--- src/rtl/pipe_pkg.sv ---
// Shared pipeline constants: ALU op/funct codes,
// control bit positions and instruction field offsets.
package pipe_pkg;

  typedef enum logic [1:0] {
    ALU_ADD   = 2'b00,
    ALU_SUB   = 2'b01,
    ALU_FUNCT = 2'b10,
    ALU_OR    = 2'b11
  } alu_op_e;

  localparam logic [5:0] F_ADD = 6'h20;
  localparam logic [5:0] F_SUB = 6'h22;
  localparam logic [5:0] F_AND = 6'h24;
  localparam logic [5:0] F_OR  = 6'h25;
  localparam logic [5:0] F_SLT = 6'h2A;
  localparam logic [5:0] F_MUL = 6'h18;

  localparam int WB_REG_WRITE  = 1;
  localparam int WB_MEM_TO_REG = 0;

  localparam int MEM_BRANCH = 2;
  localparam int MEM_READ   = 1;
  localparam int MEM_WRITE  = 0;

  localparam int EX_REG_DST   = 3;
  localparam int EX_ALU_OP_HI = 2;
  localparam int EX_ALU_OP_LO = 1;
  localparam int EX_ALU_SRC   = 0;

  localparam int RS_LSB = 10;
  localparam int RT_LSB = 5;
  localparam int RD_LSB = 0;

  typedef enum logic [1:0] {
    ST_IDLE,
    ST_MUL,
    ST_DONE
  } mul_state_e;

endpackage

--- src/rtl/alu_mul_seq.sv ---
// Iterative shift-add multiplier, one step per cycle,
// low DATA_W bits of the product only.
module alu_mul_seq
  import pipe_pkg::*;
#(
  parameter int DATA_W = 32
) (
  input  logic              clock,
  input  logic              startin,
  input  logic              start,
  input  logic              abort,
  input  logic [DATA_W-1:0] a,
  input  logic [DATA_W-1:0] b,
  output logic              busy,
  output logic              done,
  output logic [DATA_W-1:0] product
);

  localparam int CNT_W = $clog2(DATA_W);
  localparam logic [CNT_W-1:0] LAST =
    CNT_W'(DATA_W - 1);

  mul_state_e        state;
  mul_state_e        state_nx;
  logic [CNT_W-1:0]  cnt;
  logic [DATA_W-1:0] mplier;
  logic [DATA_W-1:0] mcand;
  logic [DATA_W-1:0] acc;
  logic              launch;
  logic              stepping;

  assign launch   = (state == ST_IDLE) && start && !abort;
  assign stepping = (state == ST_MUL) && !abort;

  always_comb begin
    state_nx = state;
    unique case (state)
      ST_IDLE: if (launch) state_nx = ST_MUL;
      ST_MUL: begin
        if (abort)
          state_nx = ST_IDLE;
        else if (cnt == LAST)
          state_nx = ST_DONE;
      end
      ST_DONE: state_nx = ST_IDLE;
      default: state_nx = ST_IDLE;
    endcase
  end

  always_ff @(posedge clock) begin
    if (startin)
      state <= ST_IDLE;
    else
      state <= state_nx;
  end

  always_ff @(posedge clock) begin
    if (startin) begin
      cnt    <= '0;
      acc    <= '0;
      mplier <= '0;
      mcand  <= '0;
    end else if (launch) begin
      cnt    <= '0;
      acc    <= '0;
      mplier <= a;
      mcand  <= b;
    end else if (stepping) begin
      if (mplier[0])
        acc <= acc + mcand;
      mplier <= mplier >> 1;
      mcand  <= mcand << 1;
      cnt    <= cnt + 1'b1;
    end
  end

  assign busy    = (state == ST_MUL);
  assign done    = (state == ST_DONE);
  assign product = acc;

endmodule

--- src/rtl/ex_mem_stage.sv ---
// Execute stage with forwarding, ALU, sequential
// multiplier and the EX/MEM pipeline register.
module ex_mem_stage
  import pipe_pkg::*;
#(
  parameter int DATA_W = 32,
  parameter int REG_W  = 5
) (
  input  logic               clock,
  input  logic               startin,
  input  logic [3*REG_W-1:0] id_ex_instr,
  input  logic [DATA_W-1:0]  id_ex_pc_plus_4,
  input  logic [DATA_W-1:0]  id_ex_sign_ext,
  input  logic [DATA_W-1:0]  id_ex_rd1,
  input  logic [DATA_W-1:0]  id_ex_rd2,
  input  logic [1:0]         id_ex_wb,
  input  logic [2:0]         id_ex_mem,
  input  logic [3:0]         id_ex_ex,
  input  logic               flush,
  input  logic               mem_wb_reg_write,
  input  logic [REG_W-1:0]   mem_wb_rd,
  input  logic [DATA_W-1:0]  mem_wb_data,
  output logic               ex_stall,
  output logic [1:0]         ex_mem_wb,
  output logic [2:0]         ex_mem_mem,
  output logic [DATA_W-1:0]  ex_mem_alu_result,
  output logic [DATA_W-1:0]  ex_mem_write_data,
  output logic [REG_W-1:0]   ex_mem_rd,
  output logic               ex_mem_zero,
  output logic [DATA_W-1:0]  ex_mem_branch_target
);

  logic [REG_W-1:0]  rs;
  logic [REG_W-1:0]  rt;
  logic [REG_W-1:0]  rd;
  logic [REG_W-1:0]  dest;
  logic [5:0]        funct;
  alu_op_e           alu_op;
  logic [DATA_W-1:0] fwd_a;
  logic [DATA_W-1:0] fwd_b;
  logic [DATA_W-1:0] op_b;
  logic [DATA_W-1:0] result;
  logic [DATA_W-1:0] target;
  logic [DATA_W-1:0] product;
  logic              slt;
  logic              mul_dec;
  logic              mul_busy;
  logic              mul_done;
  logic              em_hit_a;
  logic              em_hit_b;
  logic              mw_hit_a;
  logic              mw_hit_b;

  assign rs     = id_ex_instr[RS_LSB +: REG_W];
  assign rt     = id_ex_instr[RT_LSB +: REG_W];
  assign rd     = id_ex_instr[RD_LSB +: REG_W];
  assign funct  = id_ex_sign_ext[5:0];
  assign alu_op = alu_op_e'(
    id_ex_ex[EX_ALU_OP_HI:EX_ALU_OP_LO]);

  assign em_hit_a = ex_mem_wb[WB_REG_WRITE]
    && (ex_mem_rd != '0) && (ex_mem_rd == rs);
  assign em_hit_b = ex_mem_wb[WB_REG_WRITE]
    && (ex_mem_rd != '0) && (ex_mem_rd == rt);
  assign mw_hit_a = mem_wb_reg_write
    && (mem_wb_rd != '0) && (mem_wb_rd == rs);
  assign mw_hit_b = mem_wb_reg_write
    && (mem_wb_rd != '0) && (mem_wb_rd == rt);

  // Younger result in EX/MEM wins over MEM/WB
  always_comb begin
    fwd_a = id_ex_rd1;
    fwd_b = id_ex_rd2;
    if (em_hit_a)
      fwd_a = ex_mem_alu_result;
    else if (mw_hit_a)
      fwd_a = mem_wb_data;
    if (em_hit_b)
      fwd_b = ex_mem_alu_result;
    else if (mw_hit_b)
      fwd_b = mem_wb_data;
  end

  assign op_b = id_ex_ex[EX_ALU_SRC]
    ? id_ex_sign_ext : fwd_b;
  assign slt  = $signed(fwd_a) < $signed(op_b);
  assign dest = id_ex_ex[EX_REG_DST] ? rd : rt;
  assign target = id_ex_pc_plus_4
    + {id_ex_sign_ext[DATA_W-3:0], 2'b00};

  assign mul_dec = (alu_op == ALU_FUNCT)
    && (funct == F_MUL);

  always_comb begin
    result = '0;
    unique case (alu_op)
      ALU_ADD: result = fwd_a + op_b;
      ALU_SUB: result = fwd_a - op_b;
      ALU_OR:  result = fwd_a | op_b;
      ALU_FUNCT: begin
        case (funct)
          F_ADD:   result = fwd_a + op_b;
          F_SUB:   result = fwd_a - op_b;
          F_AND:   result = fwd_a & op_b;
          F_OR:    result = fwd_a | op_b;
          F_SLT:   result = {{(DATA_W-1){1'b0}}, slt};
          F_MUL:   result = product;
          default: result = '0;
        endcase
      end
      default: result = '0;
    endcase
  end

  alu_mul_seq #(
    .DATA_W (DATA_W)
  ) u_mul (
    .clock   (clock),
    .startin (startin),
    .start   (mul_dec),
    .abort   (flush),
    .a       (fwd_a),
    .b       (fwd_b),
    .busy    (mul_busy),
    .done    (mul_done),
    .product (product)
  );

  assign ex_stall = mul_busy
    || (!mul_busy && !mul_done && mul_dec);

  always_ff @(posedge clock) begin
    if (startin || flush || ex_stall) begin
      ex_mem_wb            <= '0;
      ex_mem_mem           <= '0;
      ex_mem_alu_result    <= '0;
      ex_mem_write_data    <= '0;
      ex_mem_rd            <= '0;
      ex_mem_zero          <= 1'b0;
      ex_mem_branch_target <= '0;
    end else begin
      ex_mem_wb            <= id_ex_wb;
      ex_mem_mem           <= id_ex_mem;
      ex_mem_alu_result    <= result;
      ex_mem_write_data    <= fwd_b;
      ex_mem_rd            <= dest;
      ex_mem_zero          <= (result == '0);
      ex_mem_branch_target <= target;
    end
  end

endmodule

--- config.mk ---
export PLATFORM = ihp-sg13g2
export DESIGN_NAME = ex_mem_stage
export DESIGN_NICKNAME = d
export VERILOG_FILES = /design/src/rtl/pipe_pkg.sv /design/src/rtl/alu_mul_seq.sv /design/src/rtl/ex_mem_stage.sv
export SDC_FILE = /design/constraint.sdc
export NUM_CORES = 1
export LEC_CHECK = 0
export BUFFER_PORTS_ARGS = -buffer_cell sg13g2_buf_2
export CORE_MARGIN = 20
export CORE_UTILIZATION = 55
export CTS_CLUSTER_DIAMETER = 100
export DETAILED_ROUTE_END_ITERATION = 12
export PLACE_DENSITY = 0.79
export SKIP_LAST_GASP = 1
export SLEW_MARGIN = 25
export SYNTH_ARGS = -nofsm -noshare
export SYNTH_HDL_FRONTEND = slang
export SYNTH_HIERARCHICAL = 1
export SYNTH_SLANG_ARGS = --single-unit
--- constraint.sdc ---
create_clock -name clock -period 4.2 [get_ports clock]
set_input_delay 0.21 -clock clock [delete_from_list [all_inputs] [get_ports clock]]
set_output_delay 0.21 -clock clock [all_outputs]
set_load 0.02 [all_outputs]
==> results of run 1 <==
==> routing by layer <==
metal	GRT usage, %	up-vias
Metal2	32.15	10050
Metal5	0	-
Metal1	-	10520
Metal3	23.24	1330
Metal4	0.8199	64
==> flip-flops by register name (all words and copies together) (netlist names) <==
| name | flops |
|---|---|
| u_mul/mcand | 32 |
| u_mul/cnt | 5 |
| ex_mem_zero | 1 |
| u_mul/state | 2 |
| ex_mem_rd | 5 |
| u_mul/product | 32 |
| ex_mem_write_data | 32 |
| ex_mem_mem | 3 |
| ex_mem_wb | 2 |
| u_mul/mplier | 32 |
| ex_mem_alu_result | 32 |
| ex_mem_branch_target | 32 |
==> cell type report <==
type / count / area (µm²) / share of cell area (%)
multi-input combinational: 2067 / 21350 / 52.27
sequential: 210 / 10300 / 25.21
timing repair buffer: 637 / 5374 / 13.16
tie: 210 / 1524 / 3.732
clock buffer: 35 / 1479 / 3.621
inverter: 144 / 807.4 / 1.977
clock inverter: 2 / 10.89 / 0.02665
==> how the worst min path moves through the flow <==
stage          depth (start not counted)                             to                          start
2_1_floorplan                          2   u_mul/mplier[3]$_SDFFE_PP0P_   u_mul/mplier[3]$_SDFFE_PP0P_
3_3_place_gp                           2  u_mul/mplier[12]$_SDFFE_PP0P_  u_mul/mplier[12]$_SDFFE_PP0P_
3_5_place_dp                           2  u_mul/mplier[30]$_SDFFE_PP0P_  u_mul/mplier[30]$_SDFFE_PP0P_
4_1_cts                                2       ex_mem_mem[1]$_SDFF_PP0_                   id_ex_mem[1]
5_1_grt                                2       ex_mem_mem[1]$_SDFF_PP0_                   id_ex_mem[1]
6_report                               2       ex_mem_mem[1]$_SDFF_PP0_                   id_ex_mem[1]
==> synthesized netlist by cell type (71+ instances only) <==
cell type / n / share of area, %
a221oi_1: 89 / 3.6
xnor2_1: 124 / 5.1
a21oi_1: 201 / 5.1
and2_1: 139 / 3.5
mux2_1: 71 / 3.6
a22oi_1: 154 / 4.7
dfrbpq_1: 210 / 29
inv_1: 139 / 2.1
a21o_1: 82 / 2.9
buf_2: 72 / 1.8
nor2_1: 293 / 6.0
o21ai_1: 179 / 4.6
buf_1: 216 / 4.4
nand2_1: 232 / 4.7
==> kinds of logic (layout without fill, tap and decap cells) <==
kind of cell | count (synthesis) | in the layout
AND/OR/NAND/NOR | 1101 | 1101
AO/OA/AOI/OAI | 714 | 714
buffers and inverters | 484 | 818
flip-flops | 210 | 210
XOR/XNOR | 181 | 181
multiplexers | 71 | 71
other | 2 | 210
==> power breakdown <==
group / switching (mW) / internal, mW
Sequential: 0.0193 / 2.78
Clock: 0.640 / 1.12
Combinational: 0.728 / 0.461
Total: 1.39 / 4.37
==> what timing repair did <==
item                                    in CTS  in global routing
pin swaps                                    7                 63
resized for setup                            4                 44
setup buffers                               14                 56
endpoints found under the setup margin       1                  5
==> through the flow <==
step / setup WS, ps / instances / instance area, µm²
4_1_cts: 5.920 / 3249 / 40220
2_1_floorplan: 443.0 / 2971 / 37110
3_3_place_gp: -128.3 / 3198 / 38570
6_report: 8.711 / 3305 / 40840
3_5_place_dp: -182.5 / 3198 / 38570
5_1_grt: -105.3 / 3305 / 40840
==> metrics.cfg, run 1 <==
[setup_path]
crit_type=in -> reg
worstPathMaxFanout=8
timing.critical_path.buf_inv=7
ff2ff_path_depth=26
endpoint=ex_mem_zero$_SDFF_PP0_
slowest_delay_ps=280
worstSetupStartpoint=mem_wb_rd[4]
path_depth=27
timing.rr.start=ex_mem_rd[1]$_SDFF_PP0_
crit_path_start_kind=input port
crit_arrival_ps=4390
path_delay_family=simple AND/OR/NAND/NOR gates
regToRegSetupSlack_ps=20
r2r_end=ex_mem_zero$_SDFF_PP0_
end_kind=flop
cp.required_ps=4400
crit_path_frequent_cell=nand4_1
crit_path_top_delay_cell=a221oi_1

[grt]
grt_usage_pct=13.82
globalRoute.totalOverflow=0
antenna_found_initial=0
grt_max_degree=9
grt_pass1_vias=20280
grt_pass1_wl_um=141900

[floorplan]
die_w_um=294.4
die_h_um=294.4
start_util_pct=56.20
rows=66
die_area_mm2=0.08668
taps=0
core_mm2=0.06335
io_pins=301

[timing]
rsz0062_at_grt=yes
fmax_mhz=238.6
skew_ps=8.922
drv_fanout=0
fin_crit_sh_pct=99.79
timing.hold.ws_ps=41.91
worst_slew_pin_slew_ps=490.7
tns_ps=0
setup_viol=0
maxSlewHeadroom_pct=80.43
finalHoldViolations=0
period_minus_slack_ps=4191
slew_viol_final=0

[synth]
syn_area_per_cell_um2=12.88
ys_seq_area_share_pct=28.90
synth_warnings=4
synth_comb_area_leader=simple AND/OR/NAND/NOR gates
synth_area_mm2=0.03560
yosysUniqueCellTypes=43
synth_compound_area_share_pct=21.30
synth_mux_area_share_pct=3.619
synth_cells=2763
ys_ff_latch=210
yosys.area_share.simple_pct=27.30
synth_xor_xnor_area_share_pct=7.381
synthFlopType=dfrbpq_1

[clocking]
ctsLongestPathBuffers=3
cts_tree=done
cts-htree-levels=2
cts_inserted_buffers=33
cts_hold_buffers=0
cts.sinks=210
cts-root-buf=buf_8
clk_latency_ps=320
clkTransAtPathRegs_ps=30

[drt]
drc=0
drt_first_pass_iters=5
viasPerCell=6.645
drt_wl_total_um=96460
routed.top_layer=Metal5
metal4_length_um=7822
wl_per_cell_um=29.19
first_iter_violations=1859
wl_metal2_um=43280
wl_metal3_um=44880
vias=21960
postRouteAntennaNets=0

[hold_path]
hp-class=in -> reg

[cells_and_area]
antenna_cells=0
nets=3496
drive_gt1_share_pct=13.31
layout_common_cells=330 x buf_2, 296 x buf_1, 292 x nor2_1
final_common_cell=buf_2
final_util_pct=64.47
area_growth_pct=14.73
fillers=3359

[power_and_ir_drop]
p_total_mw=5.754
p_leak_nw=1609
p_per_area_mw_per_mm2=140.9
ir_drop_v=0.003110

[place]
finalWeightedCongestion=0.5877
port_buffers=300
hpwl_um=78700

[job]
cap_violations=0

[run_status]
status=finished clean

Note: power is estimated with default switching activity, not from simulation.
==> run 2: changes to the inputs <==
- CORE_UTILIZATION: 55 -> 34
- PLACE_DENSITY: 0.79 -> 0.53
==> run 2 against run 1 <==
Compared with the run above: first-iteration DRC count down 37%; via count shrank 4.6%; fmax rose by 3.2%; core utilization is 24 points lower; total power increased by 8.4%; sequential cell count unchanged; critical path type is now reg -> reg; clock power grew 27%; die area up 53%; hold slack improved by 47 ps; clock-buffer cell count rose by 9; clock skew grew 0.86 ps; non-clock buffer count increased by 51.
==> metrics.cfg, run 2 (synthesized netlist as in run 1, its figures left out) <==
[cells_and_area]
fillers=6669
area_growth_pct=17.14
final_util_pct=40.65
final_cells=3366
layout_common_cells=344 x buf_2, 334 x buf_1, 293 x nor2_1
nets=3552
final_common_cell=buf_2
drive_gt1_share_pct=13.73
antenna_cells=0

[power_and_ir_drop]
power.switching_mw=1.461
comb_power_share_pct=19.3
clock_power_share_pct=35.7
power_frac_seq_pct=45.0
p_int_mw=4.774
ir_drop_v=0.003631
p_per_area_mw_per_mm2=149.6
p_leak_nw=3965
swShare_pct=23.41

[hold_path]
hp-class=in -> reg

[floorplan]
rows=84
die_w_um=363.6
io_pins=301
die_area_mm2=0.1322
start_util_pct=34.71
die_h_um=363.6
taps=0
core_mm2=0.1026

[grt]
grt_max_degree=9
globalRoute.totalOverflow=0
antenna_found_initial=0
grt_pass1_vias=20770
grt_pass1_wl_um=148400
grt_usage_pct=9.603

[drt]
first_iter_violations=1175
drt_first_pass_iters=5
wl_metal2_um=48450
metal4_length_um=4958
routed.top_layer=Metal5
drt_wl_total_um=100800
wl_per_cell_um=29.94
postRouteAntennaNets=0
wl_metal3_um=47190
viasPerCell=6.226
vias=20960
drc=0

[timing]
tns_ps=0
maxSlewHeadroom_pct=78.19
period_minus_slack_ps=4062
setup_viol=0
skew_ps=9.777
fin_crit_sh_pct=96.71
fmax_mhz=246.2
drv_fanout=0
finalHoldViolations=0
worst_slew_pin_slew_ps=547.0
slew_viol_final=0

[setup_path]
end_kind=flop
crit_arrival_ps=4220
worstPathMaxFanout=8
cp.required_ps=4360
slowest_delay_ps=210
crit_type=reg -> reg
crit_path_start_kind=flop
crit_path_frequent_cell=buf_2
crit_path_top_delay_cell=nand4_1

[clocking]
cts-root-buf=buf_16
cts_inserted_buffers=38
ctsLongestPathBuffers=3
clk_latency_ps=280
clkTransAtPathRegs_ps=30
cts.sinks=210
cts-htree-levels=3
cts_tree=done

[place]
finalWeightedCongestion=0.5559
port_buffers=300
hpwl_um=84710
dp.cells=3264

[run_status]
status=finished clean

[job]
cap_violations=0

[run 2: cell count changes in the layout (fill, tap and decap cells not counted), sizes merged]
| cell | previous run | this run |
|---|---|---|
| buf | 672 | 732 |
| inv | 146 | 147 |
[run 2: layout make-up]
cell class / count / area (µm²) / area share, %
multi-input combinational: 2067 / 21350 / 51.21
sequential: 210 / 10290 / 24.69
timing repair buffer: 688 / 5726 / 13.73
clock buffer: 44 / 1974 / 4.734
tie: 210 / 1524 / 3.655
inverter: 144 / 803.8 / 1.928
clock inverter: 3 / 23.59 / 0.05657
[run 2: timing repair]
action | in CTS | in global routing
setup buffers | 8 | 47
setup endpoints to repair | 2 | 9
hold buffers | 0 | 0
hold endpoints to repair | 0 | 0
pin swaps | 4 | 54
resized for setup | 0 | 40
[run 2: metal layers]
layer / GRT usage, % / vias up
Metal5: 0.005147 / -
Metal4: 0.4789 / 16
Metal3: 16.28 / 719
Metal2: 22.24 / 9583
Metal1: - / 10640
[run 2: power groups by stage]
stage               registers (mW)  clock network, mW  logic [mW]
finish                        2.81               2.23        1.20
global route                  2.81               2.34        1.32
global placement              2.83                  0        1.13
floorplan                     2.85                  0       0.768
detailed placement            2.83                  0        1.14
CTS                           2.81               2.25        1.15
[run 2: final timing paths]
check                                              startpoint  slack, ps  depth (start not counted)                             to
worst min register to register  u_mul/mplier[25]$_SDFFE_PP0P_        300                          2  u_mul/mplier[25]$_SDFFE_PP0P_
worst max-delay path                  ex_mem_rd[1]$_SDFF_PP0_        140                         28         ex_mem_zero$_SDFF_PP0_
worst max register to register        ex_mem_rd[1]$_SDFF_PP0_        140                         28         ex_mem_zero$_SDFF_PP0_
worst min-delay path                             id_ex_mem[2]         90                          2       ex_mem_mem[2]$_SDFF_PP0_
[run 2: worst max-delay path: cells and delay by family (launching register included)]
family,cells,cell delay (ps)
AO/OA/AOI/OAI,7,940
buffers and inverters,8,1010
flip-flops,1,200
AND/OR/NAND/NOR,13,1780
[run 2: metrics by stage]
stage                     total power, mW  hold WS [ps]  area, µm²  worst slack [ps]
after global placement              3.959         289.6      39080            -77.53
final                               6.239         88.56      41700             138.1
after floorplan                     3.623         277.8      37110             443.0
after CTS                           6.215         33.26      41150             3.232
after detailed placement            3.971         292.6      39080            -178.8
after global routing                6.467         33.34      41700            -33.19
==> run 3: changes to the inputs <==
- BUFFER_PORTS_ARGS: -buffer_cell sg13g2_buf_2 -> unset
- DONT_BUFFER_PORTS: unset -> 1
- PLACE_DENSITY: 0.53 -> 0.5
==> run 3 against run 2 <==
Compared with the run above: sequential cell count unchanged; largest power group unchanged; critical path depth shrank 3; clock power fell by 17%; largest cell class unchanged; fmax fell by 0.29%; critical endpoint unchanged.
==> metrics.cfg, run 3 (synthesized netlist as in run 1, its figures left out) <==
[setup_path]
worstPathMaxFanout=7
worstSetupStartpoint=ex_mem_rd[1]$_SDFF_PP0_
r2r_end=ex_mem_zero$_SDFF_PP0_
cp.required_ps=4340
regToRegSetupSlack_ps=130
crit_type=reg -> reg
crit_path_start_kind=flop
end_kind=flop
crit_arrival_ps=4220
timing.rr.start=ex_mem_rd[1]$_SDFF_PP0_
endpoint=ex_mem_zero$_SDFF_PP0_
ff2ff_path_depth=25

[cells_and_area]
final_common_cell=buf_1
layout_common_cells=306 x buf_1, 292 x nor2_1, 231 x nand2_1
drive_gt1_share_pct=5.279
nets=3220
final_cells=3031
fillers=6756
antenna_cells=0
area_growth_pct=7.966

[drt]
first_iter_violations=1165
postRouteAntennaNets=0
drc=0
vias=19910
drt_first_pass_iters=5
drt_wl_total_um=99990
viasPerCell=6.568
wl_per_cell_um=32.99

[clocking]
cts_tree=done
clkTransAtPathRegs_ps=30
ctsLongestPathBuffers=3
cts-htree-levels=2
cts_inserted_buffers=33
cts.sinks=210
clk_latency_ps=270
cts-root-buf=buf_16

[timing]
maxSlewHeadroom_pct=78.53
drv_fanout=0
timing.hold.ws_ps=18.91
setup_viol=0
slew_viol_final=0
fmax_mhz=245.5
tns_ps=0
skew_ps=7.114
period_minus_slack_ps=4074
worst_slew_pin_slew_ps=538.4
fin_crit_sh_pct=96.99
rsz0062_at_grt=yes
finalHoldViolations=0

[power_and_ir_drop]
p_leak_nw=4132
clock_power_share_pct=32.5
swShare_pct=23.38
ir_drop_v=0.002364
power.switching_mw=1.338
comb_power_share_pct=17.7
p_per_area_mw_per_mm2=148.9
p_int_mw=4.381
power_frac_seq_pct=49.8

[floorplan]
rows=84
die_w_um=363.6
die_area_mm2=0.1322
die_h_um=363.6
io_pins=301
core_mm2=0.1026
start_util_pct=34.71
taps=0

[grt]
grt_pass1_vias=19140
globalRoute.totalOverflow=0
grt_pass1_wl_um=144300
grt_max_degree=72
antenna_found_initial=1
grt_usage_pct=9.443

[place]
port_buffers=0
hpwl_um=83800
dp.cells=2915
finalWeightedCongestion=0.5582

[run_status]
status=finished clean

[hold_path]
hp-class=in -> reg

[job]
cap_violations=0

run 3: timing repair:
| item | CTS | global route |
|---|---|---|
| hold buffers | 7 | 0 |
| endpoints found under the setup margin | 1 | 9 |
| gates resized for setup | 3 | 55 |
| hold endpoints to repair | 7 | 0 |
| pin swaps | 6 | 78 |
| setup buffers | 9 | 61 |
run 3: layer usage:
metal	wire length, µm	track usage (%)	vias to the layer above
Metal5	221	0.04890	-
Metal1	-	-	9974
Metal3	47600	16.39	680
Metal4	5135	0.5109	11
Metal2	47030	21.29	9242
run 3: how the worst min path moves through the flow:
stage / start / endpoint / slack (ps) / cells after the start
2_1_floorplan: u_mul/mplier[3]$_SDFFE_PP0P_ / u_mul/mplier[3]$_SDFFE_PP0P_ / 280 / 2
3_3_place_gp: u_mul/mplier[27]$_SDFFE_PP0P_ / u_mul/mplier[27]$_SDFFE_PP0P_ / 290 / 2
3_5_place_dp: u_mul/mplier[27]$_SDFFE_PP0P_ / u_mul/mplier[27]$_SDFFE_PP0P_ / 290 / 2
4_1_cts: id_ex_instr[3] / ex_mem_rd[3]$_SDFF_PP0_ / 20 / 2
5_1_grt: startin / u_mul/state[0]$_SDFFE_PP0P_ / 20 / 1
6_report: startin / u_mul/state[0]$_SDFFE_PP0P_ / 20 / 1
run 3: per-stage QoR:
step / util (%) / cell area (µm²) / total power, mW / setup slack, ps
final: 37.47 / 38430 / 5.723 / 126.3
after floorplan: - / 37110 / 3.623 / 443.0
after global placement: 35.04 / 35940 / 3.806 / -130.5
after CTS: 36.79 / 37730 / 5.697 / 23.60
after global routing: 37.47 / 38430 / 5.939 / -81.67
after detailed placement: 35.04 / 35940 / 3.814 / -126.5
run 3: worst max-delay path, cell delays in order, from the launching register on:
cell	delay, ps
dfrbpq_2	200
or2_1	110
a221oi_1	130
buf_2	140
and2_2	160
buf_1	110
a22oi_1	150
buf_2	130
a21oi_2	100
a22oi_1	130
and3_1	120
o21ai_1	190
nand4_1	170
buf_2	120
a221oi_1	300
or4_1	190
and4_1	180
xnor2_1	70
a221oi_1	230
nand4_1	170
nor2_1	80
nand4_1	150
buf_2	130
nor4_2	180
and4_1	170
and4_1	130
run 3: power by group through the flow:
stage | logic, mW | clock network, mW | registers, mW
final | 1.01 | 1.86 | 2.85
after global placement | 0.931 | 0 | 2.88
after CTS | 0.954 | 1.89 | 2.85
after global routing | 1.11 | 1.97 | 2.86
after detailed placement | 0.939 | 0 | 2.88
after floorplan | 0.768 | 0 | 2.85
run 3: cell type report:
type	count	area, µm²	share of cell area [%]
Multi-Input combinational cell	2067	21390	55.66
Sequential cell	210	10300	26.79
Timing Repair Buffer	361	2827	7.355
Clock buffer	35	1566	4.074
Tie cell	210	1524	3.965
Inverter	144	803.8	2.091
Clock inverter	4	25.40	0.06609
